`src/rtl/exe_stage_if.sv`:
```
// exe_stage_if -- ID/EXE inputs and EXE/MEM outputs of the execute stage.
//
// Ports (signals of the bundle):
//   ewreg, em2reg, ewmem  ID/EXE control bits
//   ealuc[3:0]            ALU operation
//   ealuimm               1 = B operand is eimm32, 0 = B operand is eqb
//   edestReg[4:0]         destination register
//   eqa, eqb, eimm32      32-bit operands
//   mwreg, mm2reg, mwmem  registered EXE/MEM control
//   mdestReg[4:0]         registered destination
//   mr[31:0]              registered ALU/MUL result
//   mqb[31:0]             registered store data
//   stall                 hold request back to the ID stage
//
// Flow control: there is no valid/ready pair. The ID/EXE side presents one
// instruction per cycle; while stall=1 it must hold every e* input and the PC
// unchanged, and the execute stage loads a bubble (no write, no store) into
// EXE/MEM on each such edge. A cycle with stall=0 consumes the presented
// instruction on the next rising edge.
//
// modport master: drives the e* inputs (ID/EXE side or testbench)
// modport slave : the execute stage itself
interface exe_stage_if;
  logic        ewreg;
  logic        em2reg;
  logic        ewmem;
  logic [3:0]  ealuc;
  logic        ealuimm;
  logic [4:0]  edestReg;
  logic [31:0] eqa;
  logic [31:0] eqb;
  logic [31:0] eimm32;
  logic        mwreg;
  logic        mm2reg;
  logic        mwmem;
  logic [4:0]  mdestReg;
  logic [31:0] mr;
  logic [31:0] mqb;
  logic        stall;

  modport master (
    output ewreg, em2reg, ewmem, ealuc, ealuimm, edestReg, eqa, eqb, eimm32,
    input  mwreg, mm2reg, mwmem, mdestReg, mr, mqb, stall
  );

  modport slave (
    input  ewreg, em2reg, ewmem, ealuc, ealuimm, edestReg, eqa, eqb, eimm32,
    output mwreg, mm2reg, mwmem, mdestReg, mr, mqb, stall
  );
endinterface

```
`src/rtl/exe_stage.sv`:
```
// exe_stage -- pipeline execute stage: ALU, optional sequential multiplier,
// and the EXE/MEM pipeline register.
//
// Ports:
//   clock      rising-edge clock
//   clrn       asynchronous active-low reset
//   bus        exe_stage_if.slave (ID/EXE inputs, EXE/MEM outputs, stall)
//   fsm_state  debug view of the multiplier FSM (0 = IDLE, 1 = BUSY, 2 = DONE);
//              constant 0 when the multiplier is not built
//
// Build option: define EXE_MUL_EN to include the 32-step shift-add multiplier
// for ealuc=1111. Without it, 1111 behaves like any unused code (result 0) and
// stall is tied low.
module exe_stage (
  input  logic         clock,
  input  logic         clrn,
  exe_stage_if.slave   bus,
  output logic [1:0]   fsm_state
);

  localparam logic [3:0] OP_ADD  = 4'b0000;
  localparam logic [3:0] OP_SUB  = 4'b0001;
  localparam logic [3:0] OP_AND  = 4'b0010;
  localparam logic [3:0] OP_OR   = 4'b0011;
  localparam logic [3:0] OP_XOR  = 4'b0100;
  localparam logic [3:0] OP_NOR  = 4'b0101;
  localparam logic [3:0] OP_SLT  = 4'b0110;
  localparam logic [3:0] OP_SLTU = 4'b0111;
  localparam logic [3:0] OP_SLL  = 4'b1000;
  localparam logic [3:0] OP_SRL  = 4'b1001;
  localparam logic [3:0] OP_SRA  = 4'b1010;
  localparam logic [3:0] OP_LUI  = 4'b1011;

  logic [31:0] alu_b;
  logic [31:0] alu_r;
  logic [4:0]  sa;
  logic [31:0] wb_r;       // value written into mr when the register loads
  logic        stall_int;

  // ALU: B is the immediate or eqb; shifts move B by A[4:0].
  always_comb begin
    alu_b = bus.ealuimm ? bus.eimm32 : bus.eqb;
    sa    = bus.eqa[4:0];
    alu_r = '0;
    case (bus.ealuc)
      OP_ADD:  alu_r = bus.eqa + alu_b;
      OP_SUB:  alu_r = bus.eqa - alu_b;
      OP_AND:  alu_r = bus.eqa & alu_b;
      OP_OR:   alu_r = bus.eqa | alu_b;
      OP_XOR:  alu_r = bus.eqa ^ alu_b;
      OP_NOR:  alu_r = ~(bus.eqa | alu_b);
      OP_SLT:  alu_r = {31'd0, $signed(bus.eqa) < $signed(alu_b)};
      OP_SLTU: alu_r = {31'd0, bus.eqa < alu_b};
      OP_SLL:  alu_r = alu_b << sa;
      OP_SRL:  alu_r = alu_b >> sa;
      OP_SRA:  alu_r = $unsigned($signed(alu_b) >>> sa);
      OP_LUI:  alu_r = {alu_b[15:0], 16'd0};
      default: alu_r = '0;
    endcase
  end

`ifdef EXE_MUL_EN
  localparam logic [3:0] OP_MUL = 4'b1111;
  localparam logic [1:0] S_IDLE = 2'd0;
  localparam logic [1:0] S_BUSY = 2'd1;
  localparam logic [1:0] S_DONE = 2'd2;

  logic [1:0]  state;
  logic [5:0]  cnt;
  logic [31:0] mul_a;      // multiplicand, shifted left each step
  logic [31:0] mul_b;      // multiplier, shifted right each step
  logic [31:0] mul_acc;    // low 32 bits of the partial product
  logic        is_mul;

  assign is_mul = (bus.ealuc == OP_MUL);

  // Reset overrides the request so the ID stage is never held while clrn=0.
  assign stall_int = clrn & (((state == S_IDLE) & is_mul) | (state == S_BUSY));
  assign wb_r      = (state == S_DONE) ? mul_acc : alu_r;
  assign fsm_state = state;

  // Inputs are only looked at in IDLE; BUSY works purely on latched operands.
  always_ff @(posedge clock or negedge clrn) begin
    if (!clrn) begin
      state   <= S_IDLE;
      cnt     <= '0;
      mul_a   <= '0;
      mul_b   <= '0;
      mul_acc <= '0;
    end else begin
      case (state)
        S_IDLE: begin
          if (is_mul) begin
            mul_a   <= bus.eqa;
            mul_b   <= alu_b;
            mul_acc <= '0;
            cnt     <= '0;
            state   <= S_BUSY;
          end
        end
        S_BUSY: begin
          if (mul_b[0]) mul_acc <= mul_acc + mul_a;
          mul_a <= mul_a << 1;
          mul_b <= mul_b >> 1;
          cnt   <= cnt + 6'd1;
          // cnt counts completed steps; this edge completes step 32.
          if (cnt == 6'd31) state <= S_DONE;
        end
        S_DONE:  state <= S_IDLE;
        default: state <= S_IDLE;
      endcase
    end
  end
`else
  assign stall_int = 1'b0;
  assign wb_r      = alu_r;
  assign fsm_state = 2'd0;
`endif

  // EXE/MEM pipeline register. A stalled edge inserts a bubble: the write and
  // memory enables drop while destination and data hold their old values.
  logic        mwreg_q, mm2reg_q, mwmem_q;
  logic [4:0]  mdest_q;
  logic [31:0] mr_q, mqb_q;

  always_ff @(posedge clock or negedge clrn) begin
    if (!clrn) begin
      mwreg_q  <= 1'b0;
      mm2reg_q <= 1'b0;
      mwmem_q  <= 1'b0;
      mdest_q  <= '0;
      mr_q     <= '0;
      mqb_q    <= '0;
    end else if (stall_int) begin
      mwreg_q  <= 1'b0;
      mm2reg_q <= 1'b0;
      mwmem_q  <= 1'b0;
    end else begin
      mwreg_q  <= bus.ewreg;
      mm2reg_q <= bus.em2reg;
      mwmem_q  <= bus.ewmem;
      mdest_q  <= bus.edestReg;
      mr_q     <= wb_r;
      mqb_q    <= bus.eqb;
    end
  end

  assign bus.mwreg    = mwreg_q;
  assign bus.mm2reg   = mm2reg_q;
  assign bus.mwmem    = mwmem_q;
  assign bus.mdestReg = mdest_q;
  assign bus.mr       = mr_q;
  assign bus.mqb      = mqb_q;
  assign bus.stall    = stall_int;

endmodule
```
`src/flat_wrapper.sv`:
```
// flat-port wrapper written by rule: the top's interface ports become plain ports
module exe_stage_flat 
  (clock, clrn, fsm_state, bus_ewreg, bus_em2reg, bus_ewmem, bus_ealuc, bus_ealuimm, bus_edestReg, bus_eqa, bus_eqb, bus_eimm32, bus_mwreg, bus_mm2reg, bus_mwmem, bus_mdestReg, bus_mr, bus_mqb, bus_stall);
  exe_stage_if bus_i ();
  input  logic clock;
  input  logic clrn;
  output logic [1:0] fsm_state;
  input wire logic [$bits(bus_i.ewreg)-1:0] bus_ewreg;
  input wire logic [$bits(bus_i.em2reg)-1:0] bus_em2reg;
  input wire logic [$bits(bus_i.ewmem)-1:0] bus_ewmem;
  input wire logic [$bits(bus_i.ealuc)-1:0] bus_ealuc;
  input wire logic [$bits(bus_i.ealuimm)-1:0] bus_ealuimm;
  input wire logic [$bits(bus_i.edestReg)-1:0] bus_edestReg;
  input wire logic [$bits(bus_i.eqa)-1:0] bus_eqa;
  input wire logic [$bits(bus_i.eqb)-1:0] bus_eqb;
  input wire logic [$bits(bus_i.eimm32)-1:0] bus_eimm32;
  output wire logic [$bits(bus_i.mwreg)-1:0] bus_mwreg;
  output wire logic [$bits(bus_i.mm2reg)-1:0] bus_mm2reg;
  output wire logic [$bits(bus_i.mwmem)-1:0] bus_mwmem;
  output wire logic [$bits(bus_i.mdestReg)-1:0] bus_mdestReg;
  output wire logic [$bits(bus_i.mr)-1:0] bus_mr;
  output wire logic [$bits(bus_i.mqb)-1:0] bus_mqb;
  output wire logic [$bits(bus_i.stall)-1:0] bus_stall;
  assign bus_i.ewreg = bus_ewreg;
  assign bus_i.em2reg = bus_em2reg;
  assign bus_i.ewmem = bus_ewmem;
  assign bus_i.ealuc = bus_ealuc;
  assign bus_i.ealuimm = bus_ealuimm;
  assign bus_i.edestReg = bus_edestReg;
  assign bus_i.eqa = bus_eqa;
  assign bus_i.eqb = bus_eqb;
  assign bus_i.eimm32 = bus_eimm32;
  assign bus_mwreg = bus_i.mwreg;
  assign bus_mm2reg = bus_i.mm2reg;
  assign bus_mwmem = bus_i.mwmem;
  assign bus_mdestReg = bus_i.mdestReg;
  assign bus_mr = bus_i.mr;
  assign bus_mqb = bus_i.mqb;
  assign bus_stall = bus_i.stall;
  exe_stage u_core (.clock(clock), .clrn(clrn), .bus(bus_i), .fsm_state(fsm_state));
endmodule
```
`config.mk`:
```
export PLATFORM = ihp-sg13g2
export DESIGN_NAME = exe_stage_flat
export DESIGN_NICKNAME = d
export VERILOG_FILES = /design/src/rtl/exe_stage_if.sv /design/src/rtl/exe_stage.sv /design/src/flat_wrapper.sv
export SDC_FILE = /design/constraint.sdc
export NUM_CORES = 1
export LEC_CHECK = 0
export BUFFER_PORTS_ARGS = -buffer_cell sg13g2_buf_4
export CORE_ASPECT_RATIO = 1.25
export CORE_MARGIN = 20
export CORE_UTILIZATION = 40
export DETAILED_ROUTE_END_ITERATION = 12
export SYNTH_ARGS = -nofsm -noshare
export SYNTH_HDL_FRONTEND = slang
export SYNTH_SLANG_ARGS = --single-unit
```
`constraint.sdc`:
```
create_clock -name clock -period 2.9 [get_ports clock]
set_input_delay 0.58 -clock clock [delete_from_list [all_inputs] [get_ports clock]]
set_output_delay 0.58 -clock clock [all_outputs]
set_load 0.01 [all_outputs]
```
==> results of run 1 <==
logic make-up after synthesis:
| family | count (synthesis) | share of synthesized area [%] |
|---|---|---|
| compound gates | 485 | 24.1 |
| xor+xnor | 74 | 5.34 |
| buf+inv | 277 | 11.2 |
| flops | 72 | 17.5 |
| mux | 155 | 17.8 |
| other cells | 1 | 0.0361 |
| simple gates | 575 | 24.0 |
registers in the layout (all words and copies together) (netlist names):
register             flops
u_core.bus.mdestReg      5
u_core.bus.mm2reg        1
u_core.bus.mqb          32
u_core.bus.mr           32
u_core.bus.mwmem         1
u_core.bus.mwreg         1
final cells by class:
type,instances,area share [%]
timing repair buffer,633,24.8
tie,3,0.0861
inverter,50,1.08
clock inverter,8,0.172
sequential,72,14.0
clock buffer,17,2.96
multi-input combinational,1289,56.9
routing by layer:
metal | vias to the layer above | GRT usage, % | routed length [microns]
Metal5 | - | 0 | 345
Metal4 | 45 | 1.62 | 7360
Metal3 | 850 | 18.1 | 27700
Metal2 | 6638 | 30.3 | 31200
Metal1 | 6703 | - | -
layout by cell type (no fill, tap or decap), types with 50 or more instances in the layout:
master,n
a21oi_1,155
inv_1,58
nor2_1,175
xnor2_1,53
buf_1,390
buf_4,189
nand2_1,146
nand3_1,50
a22oi_1,61
dfrbpq_1,72
o21ai_1,191
mux2_1,112
power groups by stage:
stage / combinational, W / sequential (W) / clock (W)
finish: 0.00170 / 0.00145 / 0.00125
global route: 0.00182 / 0.00145 / 0.00132
CTS: 0.00164 / 0.00145 / 0.00128
detailed placement: 0.00163 / 0.00146 / 0
global placement: 0.00161 / 0.00146 / 0
floorplan: 0.00101 / 0.00148 / 0
metrics by stage:
stage | cells | util (%)
2_1_floorplan | 1641 | -
5_1_grt | 2072 | 51.4
4_1_cts | 2061 | 50.9
6_report | 2072 | 51.4
3_3_place_gp | 2029 | 49.0
3_5_place_dp | 2029 | 49.0
path summary, 6_finish.rpt:
kind,slack [ps],depth (start not counted),startpoint,endpoint
setup / recovery,30,20,bus_ealuimm,u_core.bus.mr[29]
hold / removal,350,1,bus_edestReg[0],u_core.bus.mdestReg[0]
max in group asynchronous,1760,4,clrn,u_core.bus.mr[25]
min in group asynchronous,510,1,clrn,u_core.bus.mqb[12]
what timing repair did:
item	4_1_cts	5_1_grt
hold buffers	0	0
pin swaps	10	22
setup buffers	8	12
endpoints found under the setup margin	4	23
resized for setup	10	25
==> flow_metrics.tcl, run 1 <==
set metrics [dict create \
    antenna_found_initial 0 \
    ant_nets 0 \
    diodes 0 \
    rsz0062_at_grt "yes" \
    yosys.area.top_type_share_pct 17.5 \
    drv_slew 0 \
    h-tree-depth 4 \
    hold-worst-slack_ps 353 \
    die_area_sq_um 70000 \
    fillCellCount 3050 \
    core_sq_um 49200 \
    dieWidth_microns 241 \
    ir_drop_v 0.0113 \
    placement.io_buffers 182 \
    cp_max_fo 8 \
    drive_above_1_share_pct 13.7 \
    yosysTopAreaCell "dfrbpq_1" \
    grt_pass1_vias 13300 \
    switching_power_w 0.00134 \
    wl_per_cell_microns 32.1 \
    fin_nets 2177 \
    synth.distinct_cells 40 \
    yosysSeqAreaShare_pct 17.5 \
    taps 0 \
    drtPass1Iterations 5 \
    outcome "complete, but fails checks" \
    worst_path_max_delay_cell "a221oi_1" \
    multi_input_area_sq_um 14400 \
    min_period_ps 2870 \
    max-slew-margin-rel_pct 74.3 \
    p_clk_share_pct 28.4 \
    placed_area_sq_um 24100 \
    dpl.hpwl_mm 55.8 \
    die_y_microns 291 \
    cts_tree "built" \
    drt_wl_total_mm 66.6 \
    grt_max_degree 17 \
    dp_slack_ps -463 \
    tns_ps 0 \
    row_count 65 \
    cts_buffer_depth 2 \
    ys_warn_count 1 \
    areaGrowthSynthToFinish_pct 25.6 \
    cp-start-kind "input pin" \
    violations "fanout limit" \
    tightest_slew_ps 644 \
    period_share_pct 99.0 \
    path_class "in -> reg" \
    cp_top_family "compound AO/OA/AOI/OAI gates" \
    netlist_instances 1639 \
    combPwrFrac_pct 38.6 \
    stdcell_area_sq_um 25300 \
    synth_area_leaders "dfrbpq_1 18%, mux2_1 10%, o21ai_1 8.6%" \
    gp_congestion 0.643 \
    grtUsageTotal_pct 12.2 \
    drv_fanout 1 \
    cts_sinks 72 \
    ys_ff_latch 72 \
    path_cells "buf_16 -> buf_8 -> mux2_2 -> buf_8 -> a22oi_1 -> or4_1 -> nand4_1 -> buf_4 -> a21o_2 -> nand4_1 -> buf_2 -> a21o_2 -> a221oi_1 -> a221oi_1 -> buf_2 -> a21o_2 -> and2_2 -> o21ai_1 -> a22oi_1 -> o21ai_1" \
    clock.fmax_ghz 0.348 \
    cp_common_cell "a21o_2" \
    power-per-cell-area_nw_per_um2 174 \
    netlist_area_sq_um 20100 \
    pwr-share-seq_pct 33.0 \
    path_buf_inv 6 \
    overflow 0 \
    p_leak_nw 1630 \
    cts-root-buf "buf_8" \
    viasPerCell 6.87 \
    synthMostInstantiatedCell "o21ai_1" \
    drc 0 \
    cts_made_buffers 17 \
    hp-class "in -> reg" \
    drv_cap 0 \
    hold_viol_final 0 \
    synthFlopType "dfrbpq_1" \
    clkTransAtPathRegs_ps 30 \
    totalPowerFinal_w 0.00439 \
    cp-end-kind "flip-flop" \
    setup_viol 0 \
    start_util_pct 40.9 \
    syn-mean-instance-area_sq_um 12.3 \
    post-route-worst-setup-slack_ps 28.4 \
    p_int_w 0.00305 \
    grt_pass1_wl_mm 97.1 \
    worstPathRequired_ps 3060 \
    first_iter_violations 1076 \
    via_count 14200 \
    worstPathArrival_ps 3030 \
    seq_area_sq_um 3530 \
    switching_share_pct 30.6 \
    ys_top_cells_by_count "191 x o21ai_1, 176 x nor2_1, 169 x buf_1" \
    ios 186 \
    max_stage_delay_ps 240 \
]
No activity file was read; power rests on OpenSTA's default activity.
==> run 2, diff against run 1 <==
PLACE_DENSITY = 0.59   (was unset)
==> flow_metrics.tcl, run 2 (same netlist as run 1, synthesis figures left out) <==
set metrics [dict create \
    outcome "complete, but fails checks" \
    violations "fanout limit" \
    ant_nets 0 \
    fillCellCount 3050 \
    stdcell_count 2080 \
    final_cell_mix "414 x buf_1, 191 x o21ai_1, 183 x buf_4" \
    via_count 14200 \
    hold-worst-slack_ps 358 \
    cp_common_cell "a21o_2" \
    die_area_sq_um 70000 \
    min_period_ps 2850 \
    multi_input_area_sq_um 14400 \
    rsz0062_at_grt "yes" \
    seq_area_sq_um 3530 \
    period_share_pct 98.1 \
    final_common_cell "buf_1" \
    path_buf_inv 4 \
    place_inst 2047 \
    cp_max_fo 8 \
    viasPerCell 6.81 \
    pwr-share-seq_pct 33.0 \
    hp-class "in -> reg" \
    max_stage_delay_ps 230 \
    taps 0 \
    cp_num_cells 18 \
    path_cells "buf_16 -> buf_16 -> mux2_1 -> a22oi_1 -> or4_1 -> nand4_1 -> a21o_2 -> nand4_1 -> a21o_2 -> a221oi_1 -> a221oi_1 -> buf_2 -> a21o_2 -> and2_1 -> buf_1 -> o21ai_1 -> a22oi_1 -> o21ai_1" \
    areaGrowthSynthToFinish_pct 25.3 \
    dpl.hpwl_mm 57.4 \
    combPwrFrac_pct 38.3 \
    placement.io_buffers 182 \
    grt_max_degree 17 \
    cts_made_buffers 17 \
    cts_sinks 72 \
    hold_depth 1 \
    min_to "u_core.bus.mdestReg[4]" \
    cp-start-kind "input pin" \
    diodes 0 \
    fin_nets 2185 \
    drv_fanout 1 \
    power-per-cell-area_nw_per_um2 174 \
    ir_drop_v 0.00429 \
    first_iter_violations 1413 \
    postLayoutCoreUtil_pct 51.3 \
    drv_cap 0 \
    drc 0 \
    overflow 0 \
    p_leak_nw 1630 \
    p_int_w 0.00304 \
    switching_power_w 0.00136 \
    gp_congestion 0.648 \
    tightest_slew_ps 648 \
    dieWidth_microns 241 \
    setup_viol 0 \
    p_clk_share_pct 28.7 \
    grtUsageTotal_pct 12.7 \
    cts_tree "built" \
    row_count 65 \
    drive_above_1_share_pct 12.6 \
    worstPathRequired_ps 3080 \
    wl_per_cell_microns 32.9 \
    worst_path_max_delay_cell "or4_1" \
    core_sq_um 49200 \
    switching_share_pct 30.9 \
    grt_pass1_vias 13400 \
    antenna_found_initial 0 \
    drv_slew 0 \
    grt_pass1_wl_mm 101 \
    hp-start "bus_edestReg[4]" \
    totalPowerFinal_w 0.00440 \
    cts-root-buf "buf_8" \
    cts_buffer_depth 2 \
    h-tree-depth 4 \
    path_class "in -> reg" \
    max-slew-margin-rel_pct 74.2 \
    die_y_microns 291 \
    tns_ps 0 \
    clock.fmax_ghz 0.351 \
    hold_viol_final 0 \
    start_util_pct 40.9 \
    drtPass1Iterations 5 \
    cp_top_family "compound AO/OA/AOI/OAI gates" \
    drt_wl_total_mm 68.3 \
    clkTransAtPathRegs_ps 30 \
    cp-end-kind "flip-flop" \
    ios 186 \
    worstPathArrival_ps 3020 \
]
==> run 2: cell types whose count changed in the layout (fill, tap and decap cells not counted), sizes merged <==
cell,delta
buf,+8
==> run 2: area by class of cell <==
| cell class | instances | share of cell area [%] |
|---|---|---|
| clock buffers | 17 | 2.97 |
| clock inverters | 8 | 0.173 |
| inverters | 50 | 1.08 |
| multi-input cells | 1289 | 57.0 |
| flip-flops and latches | 72 | 14.0 |
| tie cells | 3 | 0.0863 |
| repair buffers | 641 | 24.7 |
==> run 2: power groups by stage <==
stage               Sequential, W  Clock (W)  Combinational (W)
floorplan                 0.00148          0            0.00101
global placement          0.00146          0            0.00163
detailed placement        0.00146          0            0.00164
CTS                       0.00145    0.00130            0.00165
global route              0.00146    0.00134            0.00183
finish                    0.00145    0.00126            0.00169
==> run 2: stage by stage <==
stage | setup slack (ps) | area (sq um)
2_1_floorplan | 24.9 | 20100
3_3_place_gp | -382 | 24300
3_5_place_dp | -389 | 24300
4_1_cts | 0.813 | 25100
5_1_grt | -69.6 | 25200
6_report | 55.0 | 25200
==> run 2: worst max path at each step <==
stage | endpoint | from | slack, ps
global route | u_core.bus.mr[29] | bus_ealuimm | -70
global placement | u_core.bus.mr[29] | bus_ealuimm | -380
detailed placement | u_core.bus.mr[29] | bus_ealuimm | -390
CTS | u_core.bus.mr[29] | bus_ealuimm | 0.8
floorplan | u_core.bus.mr[31] | bus_ealuimm | 20
finish | u_core.bus.mr[29] | bus_ealuimm | 50
==> run 2: per-layer routing <==
metal | up-vias | share of wire (%) | track usage [%] | wire (microns)
Metal2 | 6540 | 47 | 32.2 | 32400
Metal4 | 41 | 10 | 1.24 | 7130
Metal5 | - | 0.44 | 0.0640 | 299
Metal1 | 6708 | - | - | -
Metal3 | 869 | 42 | 18.7 | 28500
==> run 2: repair_timing <==
| item | in CTS | in global routing |
|---|---|---|
| setup endpoints to repair | 11 | 29 |
| setup buffers | 6 | 6 |
| resized for setup | 6 | 12 |
| pin swaps | 13 | 15 |
| hold buffers | 0 | 0 |
==> run 3, diff against run 2 <==
CORE_UTILIZATION = 35   (was 40)
PLACE_DENSITY = 0.52   (was 0.59)
==> flow_metrics.tcl, run 3 (same netlist as run 1, synthesis figures left out) <==
set metrics [dict create \
    p_leak_nw 2070 \
    diodes 0 \
    wl_metal3_mm 29.3 \
    hp-class "in -> reg" \
    power-per-cell-area_nw_per_um2 174 \
    hold_depth 1 \
    drc 0 \
    cts-root-buf "buf_8" \
    violations "fanout limit, setup timing" \
    cts_made_buffers 17 \
    viasPerCell 6.68 \
    dieWidth_microns 255 \
    row_count 70 \
    p_clk_share_pct 28.5 \
    p_int_w 0.00306 \
    tns_ps -2.42 \
    start_util_pct 35.5 \
    drtPass1Iterations 5 \
    final_cell_mix "425 x buf_1, 192 x buf_4, 191 x o21ai_1" \
    setup_viol 1 \
    grt_max_degree 17 \
    drt-metal2-wl_mm 33.9 \
    dpl.hpwl_mm 59.6 \
    cts_buffer_depth 2 \
    path_class "in -> reg" \
    drv_fanout 1 \
    rsz0062_at_grt "yes" \
    grtUsageTotal_pct 11.6 \
    postCtsHoldBufs 0 \
    fin_nets 2215 \
    postLayoutCoreUtil_pct 45.1 \
    drt_wl_total_mm 70.4 \
    via_count 14100 \
    cp-start-kind "input pin" \
    period_share_pct 100 \
    min_period_ps 2900 \
    gp_congestion 0.603 \
    drv_cap 0 \
    ant_nets 0 \
    combPwrFrac_pct 38.9 \
    antenna_found_initial 0 \
    ir_drop_v 0.00720 \
    drv_slew 0 \
    overflow 0 \
    first_iter_violations 1310 \
    cts_tree "built" \
    tightest_slew_ps 575 \
    worstPathRequired_ps 3070 \
    switching_power_w 0.00137 \
    worstPathArrival_ps 3070 \
    areaGrowthSynthToFinish_pct 27.0 \
    cp-end-kind "flip-flop" \
    post-route-worst-setup-slack_ps -2.42 \
    die_y_microns 308 \
    wl_per_cell_microns 33.4 \
    dr_wl_metal4_mm 7.10 \
    final_common_cell "buf_1" \
    switching_share_pct 30.9 \
    pwr-share-seq_pct 32.7 \
    max-slew-margin-rel_pct 77.1 \
    cp_max_fo 8 \
    outcome "complete, but fails checks" \
    clkTransAtPathRegs_ps 30 \
    ios 186 \
    grt_pass1_wl_mm 102 \
    placement.io_buffers 182 \
    cts_sinks 72 \
    grt_pass1_vias 13400 \
    drive_above_1_share_pct 13.2 \
    core_sq_um 56600 \
    clock.fmax_ghz 0.345 \
    h-tree-depth 4 \
    die_area_sq_um 78400 \
    taps 0 \
    hold_viol_final 0 \
]
-- run 3: power by group through the flow --
| stage | sequential [W] | combinational, W | clock, W |
|---|---|---|---|
| floorplan | 0.00148 | 0.00101 | 0 |
| global placement | 0.00146 | 0.00167 | 0 |
| detailed placement | 0.00146 | 0.00168 | 0 |
| CTS | 0.00145 | 0.00169 | 0.00130 |
| global route | 0.00145 | 0.00187 | 0.00135 |
| finish | 0.00145 | 0.00172 | 0.00126 |
-- run 3: final timing paths --
check / slack (ps) / start / end
worst max-delay path: -2 / bus_ealuimm / u_core.bus.mr[29]
worst min-delay path: 360 / bus_em2reg / u_core.bus.mm2reg
max in group asynchronous: 1770 / clrn / u_core.bus.mqb[0]
min in group asynchronous: 490 / clrn / u_core.bus.mr[14]
-- run 3: area by class of cell --
type,instances,area [sq um]
Clock buffer,17,749
Clock inverter,8,43.5
Fill cell,3690,31100
Inverter,50,272
Multi-Input combinational cell,1289,14400
Sequential cell,72,3530
Tie cell,3,21.8
Timing Repair Buffer,671,6580
-- run 3: what timing repair did --
item	in CTS	in global routing
setup endpoints to repair	4	29
pin swaps	2	14
setup buffers	2	11
gates resized for setup	1	12
-- run 3: critical path: stages --
cell and delay, ps:
buf_16 70, buf_16 80, mux2_1 150, or2_1 100
nand4_1 180, a221oi_1 230, a21o_2 200, nand4_1 110
buf_2 120, a21o_2 150, a221oi_1 220, a221oi_1 130
buf_2 130, a21o_2 150, and2_1 100, o21ai_1 140
a22oi_1 120, o21ai_1 100
-- run 3: metrics by stage --
step                      worst slack [ps]  cell area, sq um  power, W  std cells  hold slack [ps]
after CTS                             6.91             25400   0.00444       2099              317
after detailed placement              -430             24600   0.00315       2072              672
after global routing                  -132             25600   0.00467       2110              300
after floorplan                       24.9             20100   0.00249       1641              612
final                                -2.42             25600   0.00444       2110              359
after global placement                -355             24600   0.00313       2072              672
-- run 3: metal layers --
metal   share of wire (%)  vias to the layer above  GRT usage (%)
Metal5               0.16                        -              0
Metal4                 10                       27           1.23
Metal3                 42                      747           17.2
Metal1                  -                     6765              -
Metal2                 48                     6554           29.7
